<file path="src/rtl/if_fetch_stage_if.sv">
// if_fetch_stage_if: instruction memory read bus between the fetch stage (master) and instruction memory (slave)
interface if_fetch_stage_if;
    logic        req;
    logic [31:0] addr;
    logic [31:0] rdata;
    logic        ack;
    modport master (output req, output addr, input rdata, input ack);
    modport slave (input req, input addr, output rdata, output ack);
endinterface

</file>
<file path="src/rtl/if_fetch_stage.sv">
// if_fetch_stage: IDLE/REQ/HOLD fetch FSM with single-entry stall buffer; define IF_MISALIGN_TRAP_EN to trap misaligned redirects
module if_fetch_stage #(
    parameter logic [31:0] RESET_VECTOR = 32'h0000_0000
) (
    input  logic             clk,
    input  logic             rst,
    input  logic             stall,
    input  logic             redirect_en,
    input  logic [31:0]      redirect_pc,
    if_fetch_stage_if.master imem,
    output logic [31:0]      pc_out,
    output logic [31:0]      instr_out,
    output logic             instr_valid,
    output logic             misalign_trap
);
    localparam logic [31:0] NOP = 32'h0000_0013;
    typedef enum logic [1:0] {IDLE, REQ, HOLD} state_t;
    state_t      state, state_d;
    logic [31:0] pc, pc_d;
    logic [31:0] pc_out_d, instr_d;
    logic        valid_d;
    logic [31:0] hold_pc, hold_pc_d, hold_instr, hold_instr_d;
    logic [31:0] redirect_tgt;
    logic        misaligned;
`ifdef IF_MISALIGN_TRAP_EN
    assign misaligned   = redirect_en && (redirect_pc[1:0] != 2'b00);
    assign redirect_tgt = redirect_pc;
    // one-cycle pulse for each rejected misaligned redirect
    always_ff @(posedge clk or posedge rst) begin
        if (rst) misalign_trap <= 1'b0;
        else     misalign_trap <= misaligned;
    end
`else
    assign misaligned    = 1'b0;
    assign redirect_tgt  = redirect_pc & ~32'h3;
    assign misalign_trap = 1'b0;
`endif
    assign imem.req  = state == REQ;
    assign imem.addr = pc;
    // next state and next register values; redirect overrides stall and ack
    always_comb begin
        state_d      = state;
        pc_d         = pc;
        pc_out_d     = pc_out;
        instr_d      = instr_out;
        valid_d      = instr_valid;
        hold_pc_d    = hold_pc;
        hold_instr_d = hold_instr;
        if (redirect_en) begin
            state_d = REQ;
            pc_d    = misaligned ? pc : redirect_tgt;
            valid_d = 1'b0;
        end else begin
            case (state)
                IDLE: state_d = REQ;
                REQ: begin
                    if (!stall) begin
                        valid_d = imem.ack;
                        if (imem.ack) begin
                            pc_out_d = pc;
                            instr_d  = imem.rdata;
                            pc_d     = pc + 32'd4;
                        end
                    end else if (imem.ack) begin
                        hold_pc_d    = pc;
                        hold_instr_d = imem.rdata;
                        pc_d         = pc + 32'd4;
                        state_d      = HOLD;
                    end
                end
                HOLD: begin
                    if (!stall) begin
                        pc_out_d = hold_pc;
                        instr_d  = hold_instr;
                        valid_d  = 1'b1;
                        state_d  = REQ;
                    end
                end
                default: state_d = IDLE;
            endcase
        end
    end
    // state, pc, output and buffer registers
    always_ff @(posedge clk or posedge rst) begin
        if (rst) begin
            state       <= IDLE;
            pc          <= RESET_VECTOR;
            pc_out      <= RESET_VECTOR;
            instr_out   <= NOP;
            instr_valid <= 1'b0;
            hold_pc     <= 32'h0;
            hold_instr  <= 32'h0;
        end else begin
            state       <= state_d;
            pc          <= pc_d;
            pc_out      <= pc_out_d;
            instr_out   <= instr_d;
            instr_valid <= valid_d;
            hold_pc     <= hold_pc_d;
            hold_instr  <= hold_instr_d;
        end
    end
endmodule

</file>
<file path="src/flat_wrapper.sv">
// flat-port wrapper written by rule: the top's interface ports become plain ports
module if_fetch_stage_flat 
#(
    parameter logic [31:0] RESET_VECTOR = 32'h0000_0000
)
  (clk, rst, stall, redirect_en, redirect_pc, pc_out, instr_out, instr_valid, misalign_trap, imem_req, imem_addr, imem_rdata, imem_ack);
  if_fetch_stage_if imem_i ();
  input  logic clk;
  input  logic rst;
  input  logic stall;
  input  logic redirect_en;
  input  logic [31:0] redirect_pc;
  output logic [31:0] pc_out;
  output logic [31:0] instr_out;
  output logic instr_valid;
  output logic misalign_trap;
  output wire logic [$bits(imem_i.req)-1:0] imem_req;
  output wire logic [$bits(imem_i.addr)-1:0] imem_addr;
  input wire logic [$bits(imem_i.rdata)-1:0] imem_rdata;
  input wire logic [$bits(imem_i.ack)-1:0] imem_ack;
  assign imem_req = imem_i.req;
  assign imem_addr = imem_i.addr;
  assign imem_i.rdata = imem_rdata;
  assign imem_i.ack = imem_ack;
  if_fetch_stage #(.RESET_VECTOR(RESET_VECTOR)) u_core (.clk(clk), .rst(rst), .stall(stall), .redirect_en(redirect_en), .redirect_pc(redirect_pc), .imem(imem_i), .pc_out(pc_out), .instr_out(instr_out), .instr_valid(instr_valid), .misalign_trap(misalign_trap));
endmodule
</file>
<file path="config.mk">
export PLATFORM = asap7
export DESIGN_NAME = if_fetch_stage_flat
export DESIGN_NICKNAME = d
export VERILOG_FILES = /design/src/rtl/if_fetch_stage_if.sv /design/src/rtl/if_fetch_stage.sv /design/src/flat_wrapper.sv
export SDC_FILE = /design/constraint.sdc
export NUM_CORES = 1
export LEC_CHECK = 0
export BUFFER_PORTS_ARGS = -buffer_cell BUFx2_ASAP7_75t_R
export CORE_AREA = 2.5 2.5 19.4 28
export CORNER = WC
export CTS_CLUSTER_SIZE = 8
export DETAILED_ROUTE_END_ITERATION = 8
export DIE_AREA = 0 0 21.9 30.5
export SYNTH_ARGS = -nofsm -noshare
export SYNTH_HDL_FRONTEND = slang
export SYNTH_SLANG_ARGS = --single-unit
</file>
<file path="constraint.sdc">
# times in ps, capacitances in fF
create_clock -name clk -period 2470 [get_ports clk]
set_input_delay 370.5 -clock clk [delete_from_list [all_inputs] [get_ports clk]]
set_output_delay 370.5 -clock clk [all_outputs]
set_load 0.5 [all_outputs]
</file>
# Yosys cells after proc, flatten, opt, wreduce, memory -nomap -nowiden
# Cells that the tools add are included.
op_classes:
  add_sub_neg: 1
  n_eq_ne: 9
  muxes: 20
  n_bitwise: 1
  reduce_logical: 10
ops:
  columns: ["operator", "count"]
  rows:
  - ["$mux 32", 9]
  - ["$pmux 32 s2", 2]
  - ["$add 32x3->32 const B", 1]
  - ["$ne 3x3->1 const B", 3]
  - ["$mux 2", 4]
  - ["$pmux 2 s3", 1]
  - ["$reduce_and 3->1", 2]
  - ["$reduce_bool 2->1", 3]
  - ["$reduce_and 5->1", 1]
  - ["$ne 2x2->1 const B", 2]
  - ["$reduce_and 4->1", 1]
  - ["$mux 1", 3]
  - ["$ne 3x2->1 const B", 1]
  - ["$reduce_bool 3->1", 1]
  - ["$eq 2x1->1 const B", 1]
  - ["$eq 2x2->1 const B", 1]
  - ["$logic_not 2->1", 1]
  - ["$ne 2x1->1 const B", 1]
  - ["$pmux 1 s2", 1]
  - ["$reduce_and 2->1", 1]
  - ["$not 1->1", 1]
totals:
  register_bits: 163
  word_cells: 48

# Longest topological paths before layout
# Gate-level depths: netlist of run 1.
depth:
  ltp_word: 4
  ltp_mapped: 8
  depth_no_buf: 5

# Least setup slack after synthesis of run 1
# Ideal clock, no wire load.
synth_path:
  kind: "input-to-reg"
  from: "in imem_ack"
  to: "reg u_core.hold_instr[10]"
  arrival_ps: 653.4
  required_ps: 2435.9
  path_slack_ps: 1782.5
  stages: 7
  n_path_buf: 2
  cell_sequence: "INVx1 > OR3x1 > OR3x1 > BUFx2 > BUFx2 > NAND2x1 > OA21x2"
synth_via:
  elab_chain_len: 1
synth_lines:
  columns: ["element", "line_no", "source"]
  rows:
  - ["from (decl)", "flat_wrapper.sv:20", "input wire logic [$bits(imem_i.ack)-1:0] imem_ack;"]
  - ["$reduce_and 4->1 (no source line)", null, null]
  - ["to (signal assigned)", "if_fetch_stage.sv:100", "hold_instr <= hold_instr_d;"]
  - ["to (decl)", "if_fetch_stage.sv:22", "logic [31:0] hold_pc, hold_pc_d, hold_instr, hold_instr_d;"]
# No other way between the ends.
# A chain may end at the register's enable or synchronous reset.

# Worst setup path after layout of run 1
layout_path:
  from: "reg u_core.state[0]"
  to: "reg u_core.instr_out[17]"
layout_via:
  elab_chain_len: 3
  elab_cells_between_ends: 8
  classes_between: "eq/ne: 5; mux: 1; reduce/logical: 2"
layout_lines:
  columns: ["element", "line_no", "source"]
  rows:
  - ["from (decl)", "if_fetch_stage.sv:18", "state_t state, state_d;"]
  - ["from (signal assigned)", "if_fetch_stage.sv:94", "state <= state_d;"]
  - ["$eq 2x1->1 / $eq 2x2->1 (equally long branches)", "if_fetch_stage.sv:54", "case (state)"]
  - ["$ne 2x1->1 (no source line), or another cell as far along", null, null]
  - ["$reduce_and 5->1 (no source line)", null, null]
  - ["to (signal assigned)", "if_fetch_stage.sv:97", "instr_out <= instr_d;"]
  - ["to (decl)", "if_fetch_stage.sv:12", "output logic [31:0] instr_out,"]
# Parallel ways exist; a longest one is shown, timed or not.

==> impl_metrics.py, run 1 <==
metrics = {
    "setup_path": {
        "required_ps": 2547,
        "slowest_delay_ps": 166,
        "endpoint_kind": "flop",
        "path_class": "reg2reg",
        "rrSetupSlack_ps": 1560,
        "cpMaxStageDelayCell": "AOI211x1",
        "start_kind": "flop",
        "critPathMostFrequentCell": "BUFx2",
        "path_delay_family": "buffers and inverters",
        "cp_num_buf_inv": 3,
        "cp_cell_sequence": "BUFx2 > NAND2x1 > BUFx2 > AOI211x1 > BUFx2 > OA211x2 > AOI21x1",
        "cp.arrival_ps": 987,
        "crit_fanout": 48,
    },
    "clock_network": {
        "htreeDepth": 4,
        "post_cts_resize_count": 0,
        "numCtsBuffers": 17,
        "clk-insertion-delay-late_ps": 115,
        "cts_setup_buffers": 0,
        "cts_root_buffer": "BUFx8",
        "cts_tree": "built",
        "clkSlewWorstSetupHoldPaths_ps": 20,
        "cts.path.max_buffers": 2,
        "cts_hold_buf": 0,
        "clkSinkCount": 157,
    },
    "floorplan": {
        "die_x_um": 21.90,
        "fp-row-count": 93,
        "die_height_um": 30.50,
        "die_area_sq_um": 668.0,
        "initial_utilization": 0.2784,
        "coreArea_sq_um": 423.1,
        "ios": 168,
    },
    "timing": {
        "worst_pin_slew_ps": 262.1,
        "rsz0062_at_grt": "false",
        "fmax_ghz": 1.099,
        "layout_min_cycle_time_ps": 909.6,
        "finalSetupTns_ps": 0,
        "maxSlewViolCount": 0,
        "whs_ps": 82.94,
        "post-route-period-util": 0.3683,
        "fin_skew_ps": 9.320,
        "timing.final.setup_violations": 0,
        "slew_headroom": 0.1810,
        "hold_viol_final": 0,
    },
    "logic_synthesis": {
        "yosysTopAreaCell": "DFFASRHQNx1",
        "syn_inst": 819,
        "ys_warn_count": 1,
        "synthTopCellsByArea": "DFFASRHQNx1 51%, NAND2x1 7.2%, OA211x2 6.4%",
        "yosysSeqAreaShare": 0.5053,
        "syn_area_sq_um": 117.8,
        "synth.distinct_cells": 32,
        "synth_seq_cells": 157,
        "postSynthAreaPerCell_sq_um": 0.1438,
        "synth_top_area_share": 0.5053,
    },
    "drt": {
        "drc": 0,
        "via_per_inst": 6.352,
        "drt_wl_total_um": 3128,
        "wl_per_cell_um": 2.393,
        "num_vias": 8302,
        "drtPass1Iterations": 3,
        "antenna_left": 0,
        "drt-initial-drc-count": 178,
    },
    "layout": {
        "nFillCells": 2028,
        "synthToLayoutAreaGrowth_pct": 23.20,
        "layout_commonest_cell": "BUFx2",
        "final_nets": 1177,
        "diodes": 0,
        "drive_gt1_frac": 0.3408,
        "mostFrequentLayoutCells": "171 x BUFx2, 157 x DFFASRHQNx1, 157 x TIEHIx1",
    },
    "run": {
        "drv_cap": 0,
    },
    "global_routing": {
        "grt_pass1_vias": 7659,
        "track_usage": 0.05612,
        "grt_overflow_total": 0,
        "grt_pass1_wl_um": 4643,
        "grt_max_degree": 70,
    },
    "pwr": {
        "leakage_nw": 1324,
        "ir_drop_uv": 489.0,
        "seqPwrFrac": 0.407,
        "sw_frac_of_total": 0.2858,
        "p_int_mw": 0.1299,
        "pwr-share-clk": 0.376,
        "power_switching_mw": 0.05250,
        "fin_total_pwr_mw": 0.1837,
        "power_frac_comb": 0.216,
        "power_density_mw_per_mm2": 1266,
    },
    "placement": {
        "gp_congestion": 0.5335,
        "io_buffer_count": 160,
        "dp_hpwl_um": 2221,
    },
    "outcome": {
        "outcome": "finished, final reports clean",
    },
    "hold_path": {
        "hp-class": "reg2reg",
    },
}
## sequential cells by signal, indices dropped and copies added (netlist names)
signal,flops
u_core.hold_instr,32
u_core.pc_out,30
u_core.hold_pc,30
u_core.state,2
u_core.instr_valid,1
u_core.imem.addr,30
u_core.instr_out,32
## worst reg2reg max path: stages, from the launching register on
cell         delay [ps]
DFFASRHQNx1         150
BUFx2               109
NAND2x1              45
BUFx2               106
AOI211x1            169
BUFx2               149
OA211x2             122
AOI21x1              23
## cell usage after synthesis
| library cell | instances |
|---|---|
| AOI211x1 | 1 |
| AO22x1 | 1 |
| OR5x1 | 10 |
| OA211x2 | 65 |
| AND4x1 | 1 |
| AO221x1 | 1 |
| OR2x2 | 4 |
| TIEHIx1 | 1 |
| XNOR2x1 | 12 |
| BUFx2 | 59 |
| OAI22x1 | 1 |
| DFFASRHQNx1 | 157 |
| NAND2x1 | 97 |
| BUFx6f | 4 |
| AND5x1 | 1 |
| TIELOx1 | 1 |
| AOI21x1 | 33 |
| INVx1 | 131 |
| AO31x2 | 2 |
| XNOR2x2 | 7 |
| NOR2x2 | 1 |
| OR3x1 | 20 |
| NOR3x1 | 1 |
| AO21x1 | 84 |
| NOR2x1 | 4 |
| BUFx3 | 1 |
| OR4x1 | 13 |
| AND3x1 | 5 |
| AND2x2 | 27 |
| AO21x2 | 3 |
| OA21x2 | 64 |
| OAI21x1 | 7 |
## stage by stage
step | worst slack (ps) | instances | cell area, sq um | utilization
after floorplan | 1140 | 979 | 124.8 | -
after global placement | 1446 | 1275 | 138.2 | 0.3266
after detailed placement | 1446 | 1275 | 138.2 | 0.3266
after CTS | 1544 | 1307 | 145.1 | 0.3430
after global routing | 1506 | 1307 | 145.1 | 0.3430
final | 1560 | 1307 | 145.1 | 0.3430
## cells by family after synthesis
family | after synthesis | share of synthesized area
AO/OA/AOI/OAI | 262 | 0.2335
buffers and inverters | 195 | 0.09086
AND/OR/NAND/NOR | 184 | 0.1422
flip-flops | 157 | 0.5053
XOR/XNOR | 19 | 0.02736
other | 2 | 0.0007428
## area by class of cell
type                            count  area [sq um]  share of cell area
Sequential cell                   157         59.52              0.4102
Multi-Input combinational cell    465         47.47              0.3272
Timing Repair Buffer              174         12.86             0.08863
Tie cell                          162         7.086             0.04883
Clock buffer                       21         5.905             0.04070
Inverter                          131         5.803             0.03999
Tap cell                          186         5.424             0.03738
Clock inverter                     11         1.035            0.007134
## final timing paths
check | start | end | depth (start not counted)
max | u_core.state[0]$_DFFE_PP0P_ | u_core.instr_out[17]$_DFFE_PP0P_ | 7
min | u_core.instr_out[18]$_DFFE_PP0P_ | u_core.instr_out[18]$_DFFE_PP0P_ | 1
max reg2reg | u_core.state[0]$_DFFE_PP0P_ | u_core.instr_out[17]$_DFFE_PP0P_ | 7
min reg2reg | u_core.instr_out[18]$_DFFE_PP0P_ | u_core.instr_out[18]$_DFFE_PP0P_ | 1
max in group asynchronous | rst | u_core.pc_out[11]$_DFFE_PP0P_ | 4
min in group asynchronous | rst | u_core.hold_instr[24]$_DFFE_PP0P_ | 2
## routing by layer
metal	vias up	routed length [um]	global-route usage
M7	-	0	0
M3	431	1499	0.1110
M6	0	0	0
M5	0	113	0.01741
M1	3091	-	-
M4	83	351	0.03212
M2	4697	1164	0.1147
## power by group through the flow
stage | clock network, mW | registers [mW] | logic (mW)
after CTS | 0.0705 | 0.0749 | 0.0406
after global routing | 0.0726 | 0.0755 | 0.0428
after global placement | 0 | 0.0756 | 0.0400
after detailed placement | 0 | 0.0758 | 0.0403
final | 0.0691 | 0.0748 | 0.0398
after floorplan | 0 | 0.0751 | 0.0283
Power figures use the tool's default switching activity.
==> run 2: changes to the inputs <==
--- a/config.mk
+++ b/config.mk
@@ -5,12 +5,13 @@
 export SDC_FILE = /design/constraint.sdc
 export NUM_CORES = 1
 export LEC_CHECK = 0
+export ABC_AREA = 1
 export BUFFER_PORTS_ARGS = -buffer_cell BUFx2_ASAP7_75t_R
-export CORE_AREA = 2.5 2.5 19.4 28
+export CORE_AREA = 2.5 2.5 20.2 29.2
 export CORNER = WC
 export CTS_CLUSTER_SIZE = 8
 export DETAILED_ROUTE_END_ITERATION = 8
-export DIE_AREA = 0 0 21.9 30.5
+export DIE_AREA = 0 0 22.7 31.7
 export SYNTH_ARGS = -nofsm -noshare
 export SYNTH_HDL_FRONTEND = slang
 export SYNTH_SLANG_ARGS = --single-unit
==> constraint.sdc (replaced) <==
# times in ps, capacitances in fF
create_clock -name clk -period 840 [get_ports clk]
set_input_delay 126 -clock clk [delete_from_list [all_inputs] [get_ports clk]]
set_output_delay 126 -clock clk [all_outputs]
set_load 0.5 [all_outputs]
==> run 2 against run 1 <==
  * Clock-buffer cell count shrank 1
  * Synthesized cell count is 15% higher
  * Clock power rose to 3.0 times the previous value
  * Non-clock buffer count decreased by 3
  * Final area rose by 7.5%
  * Wire length is 2.4% higher
  * Global-route usage fell by 0.23 points
  * Area after synthesis up 10%
  * Sequential cell count is the same
  * Register-to-register slack lost 1200 ps
  * Total power rose to 3.9 times the previous value
  * Worst hold slack worse by 43 ps
  * Critical endpoint is now u_core.imem.addr[17]$_DFFE_PP0P_
==> impl_metrics.py, run 2 <==
metrics = {
    "logic_synthesis": {
        "synthTopCellsByArea": "DFFASRHQNx1 46%, NOR2x1 16%, AO21x1 9.9%",
        "yosysSeqAreaShare": 0.4575,
        "yosysTopAreaCell": "DFFASRHQNx1",
        "syn_area_sq_um": 130.1,
        "synth_top_area_share": 0.4575,
        "yosys_most_used_dff": "DFFASRHQNx1",
        "ys_warn_count": 1,
        "synthTopCellsByCount": "245 x NOR2x1, 157 x DFFASRHQNx1, 147 x AO21x1, 105 x INVx1, 57 x NAND2x1",
        "synth.distinct_cells": 32,
        "synthArstFlopShare": 1.000,
        "synth_seq_cells": 157,
        "syn_inst": 941,
        "yosysMostFrequentCell": "NOR2x1",
        "postSynthAreaPerCell_sq_um": 0.1382,
    },
    "drt": {
        "wl_m2_um": 1191,
        "drt-initial-drc-count": 180,
        "via_per_inst": 6.154,
        "dr_wl_m3_um": 1573,
        "drc": 0,
        "wl_per_cell_um": 2.218,
        "wl_m4_um": 312,
        "drtPass1Iterations": 4,
        "antenna_left": 0,
        "drt_wl_total_um": 3203,
        "num_vias": 8886,
    },
    "clock_network": {
        "numCtsBuffers": 17,
        "clkSlewWorstSetupHoldPaths_ps": 21,
        "cts_root_buffer": "BUFx8",
        "cts_tree": "built",
        "cts_hold_buf": 0,
        "clk-insertion-delay-late_ps": 116,
        "clkSinkCount": 157,
        "cts.path.max_buffers": 2,
        "post_cts_resize_count": 0,
        "htreeDepth": 4,
        "cts_setup_buffers": 0,
    },
    "global_routing": {
        "grt_max_degree": 75,
        "track_usage": 0.05384,
        "grt_pass1_vias": 8236,
        "grt_pass1_wl_um": 4848,
        "grt_overflow_total": 0,
    },
    "timing": {
        "worst_pin_slew_ps": 256.7,
        "layout_min_cycle_time_ps": 568.6,
        "hold_viol_final": 0,
        "finalSetupTns_ps": 0,
        "timing.final.setup_violations": 0,
        "post-route-period-util": 0.6770,
        "whs_ps": 39.90,
        "slew_headroom": 0.1977,
        "rsz0062_at_grt": "false",
        "fmax_ghz": 1.759,
        "maxSlewViolCount": 0,
        "setup_slack_ps": 271.4,
        "fin_skew_ps": 11.28,
    },
    "floorplan": {
        "ios": 168,
        "fp-row-count": 98,
        "initial_utilization": 0.2784,
        "die_height_um": 31.70,
        "coreArea_sq_um": 467.2,
        "die_area_sq_um": 719.6,
        "die_x_um": 22.70,
    },
    "setup_path": {
        "endpoint_kind": "flop",
        "path_class": "in2reg",
        "crit_fanout": 28,
        "start_kind": "input pin",
        "cp.arrival_ps": 665,
        "required_ps": 937,
    },
    "layout": {
        "diodes": 0,
        "mostFrequentLayoutCells": "245 x NOR2x1, 164 x BUFx2, 157 x DFFASRHQNx1, 157 x TIEHIx1, 147 x AO21x1",
        "drive_gt1_frac": 0.2348,
        "final_nets": 1304,
        "synthToLayoutAreaGrowth_pct": 19.88,
        "register_area_sq_um": 59.52,
        "multi_input_area_sq_um": 58.12,
        "layout_commonest_cell": "NOR2x1",
        "nFillCells": 2286,
        "layout.cells.non_filler": 1444,
        "largestRegisters": "u_core.hold_instr: 32 flops, u_core.instr_out: 32 flops",
    },
    "placement": {
        "gp_congestion": 0.5394,
        "io_buffer_count": 160,
        "dp_slack_ps": 153.1,
        "dp_hpwl_um": 2387,
        "dp_cells": 1412,
    },
    "hold_path": {
        "hp-class": "in2reg",
    },
    "pwr": {
        "power_density_mw_per_mm2": 4540,
        "ir_drop_uv": 1448,
        "leakage_nw": 1361,
    },
    "run": {
        "drv_cap": 0,
    },
    "outcome": {
        "outcome": "finished, final reports clean",
    },
}
run 2: metrics by stage:
| step | power [mW] | utilization | cell area (sq um) |
|---|---|---|---|
| global route | 0.7393 | 0.3338 | 155.9 |
| CTS | 0.7181 | 0.3338 | 155.9 |
| detailed placement | 0.5096 | 0.3170 | 148.1 |
| finish | 0.7079 | 0.3338 | 155.9 |
| floorplan | 0.4478 | - | 137.1 |
| global placement | 0.5074 | 0.3170 | 148.1 |
run 2: cell type report:
type                            count  share of cell area
Tap cell                          196             0.03665
Inverter                          109             0.03179
Multi-Input combinational cell    617              0.3727
Clock inverter                     12             0.01309
Clock buffer                       20             0.03712
Sequential cell                   157              0.3816
Timing Repair Buffer              171             0.08162
Tie cell                          162             0.04544
run 2: cell families after synthesis:
group	after synthesis	share of synthesized area
flops	157	0.4575
simple gates	340	0.2345
compound gates	277	0.2123
buf+inv	165	0.09505
other cells	2	0.0006725
run 2: path summary, 6_finish.rpt:
| check | startpoint | end | slack (ps) | cells after the start |
|---|---|---|---|---|
| worst max-delay path | redirect_en | u_core.imem.addr[17]$_DFFE_PP0P_ | 271 | 7 |
| worst min register to register | u_core.instr_valid$_DFFE_PP0P_ | u_core.instr_valid$_DFFE_PP0P_ | 102 | 2 |
| worst min-delay path | redirect_pc[11] | u_core.imem.addr[11]$_DFFE_PP0P_ | 40 | 3 |
| min in group asynchronous | rst | u_core.instr_out[20]$_DFFE_PP0P_ | 45 | 2 |
| worst max register to register | u_core.state[0]$_DFFE_PP0P_ | u_core.hold_instr[7]$_DFFE_PP0P_ | 311 | 6 |
| max in group asynchronous | rst | u_core.pc_out[13]$_DFFE_PP0P_ | 604 | 3 |
run 2: per-layer routing:
layer  GRT usage  part of all wire  vias to the layer above
M5       0.01745             0.039                        0
M3        0.1099              0.49                      388
M2        0.1098              0.37                     4996
M4       0.02566             0.097                       95
M6             0                 0                        0
M1             -                 -                     3407
M7             0                 0                        -
run 2: report_power, final:
group / leakage [nW] / internal [mW] / switching, mW
combinational: 841 / 0.117 / 0.0970
clock: 146 / 0.122 / 0.0825
sequential: 374 / 0.240 / 0.0471
run 2: critical path, stage by stage:
cell	delay, ps
BUFx2	23
BUFx2	118
NOR2x2	129
INVx2	140
AND3x1	69
AO21x1	32
NOR2x1	16
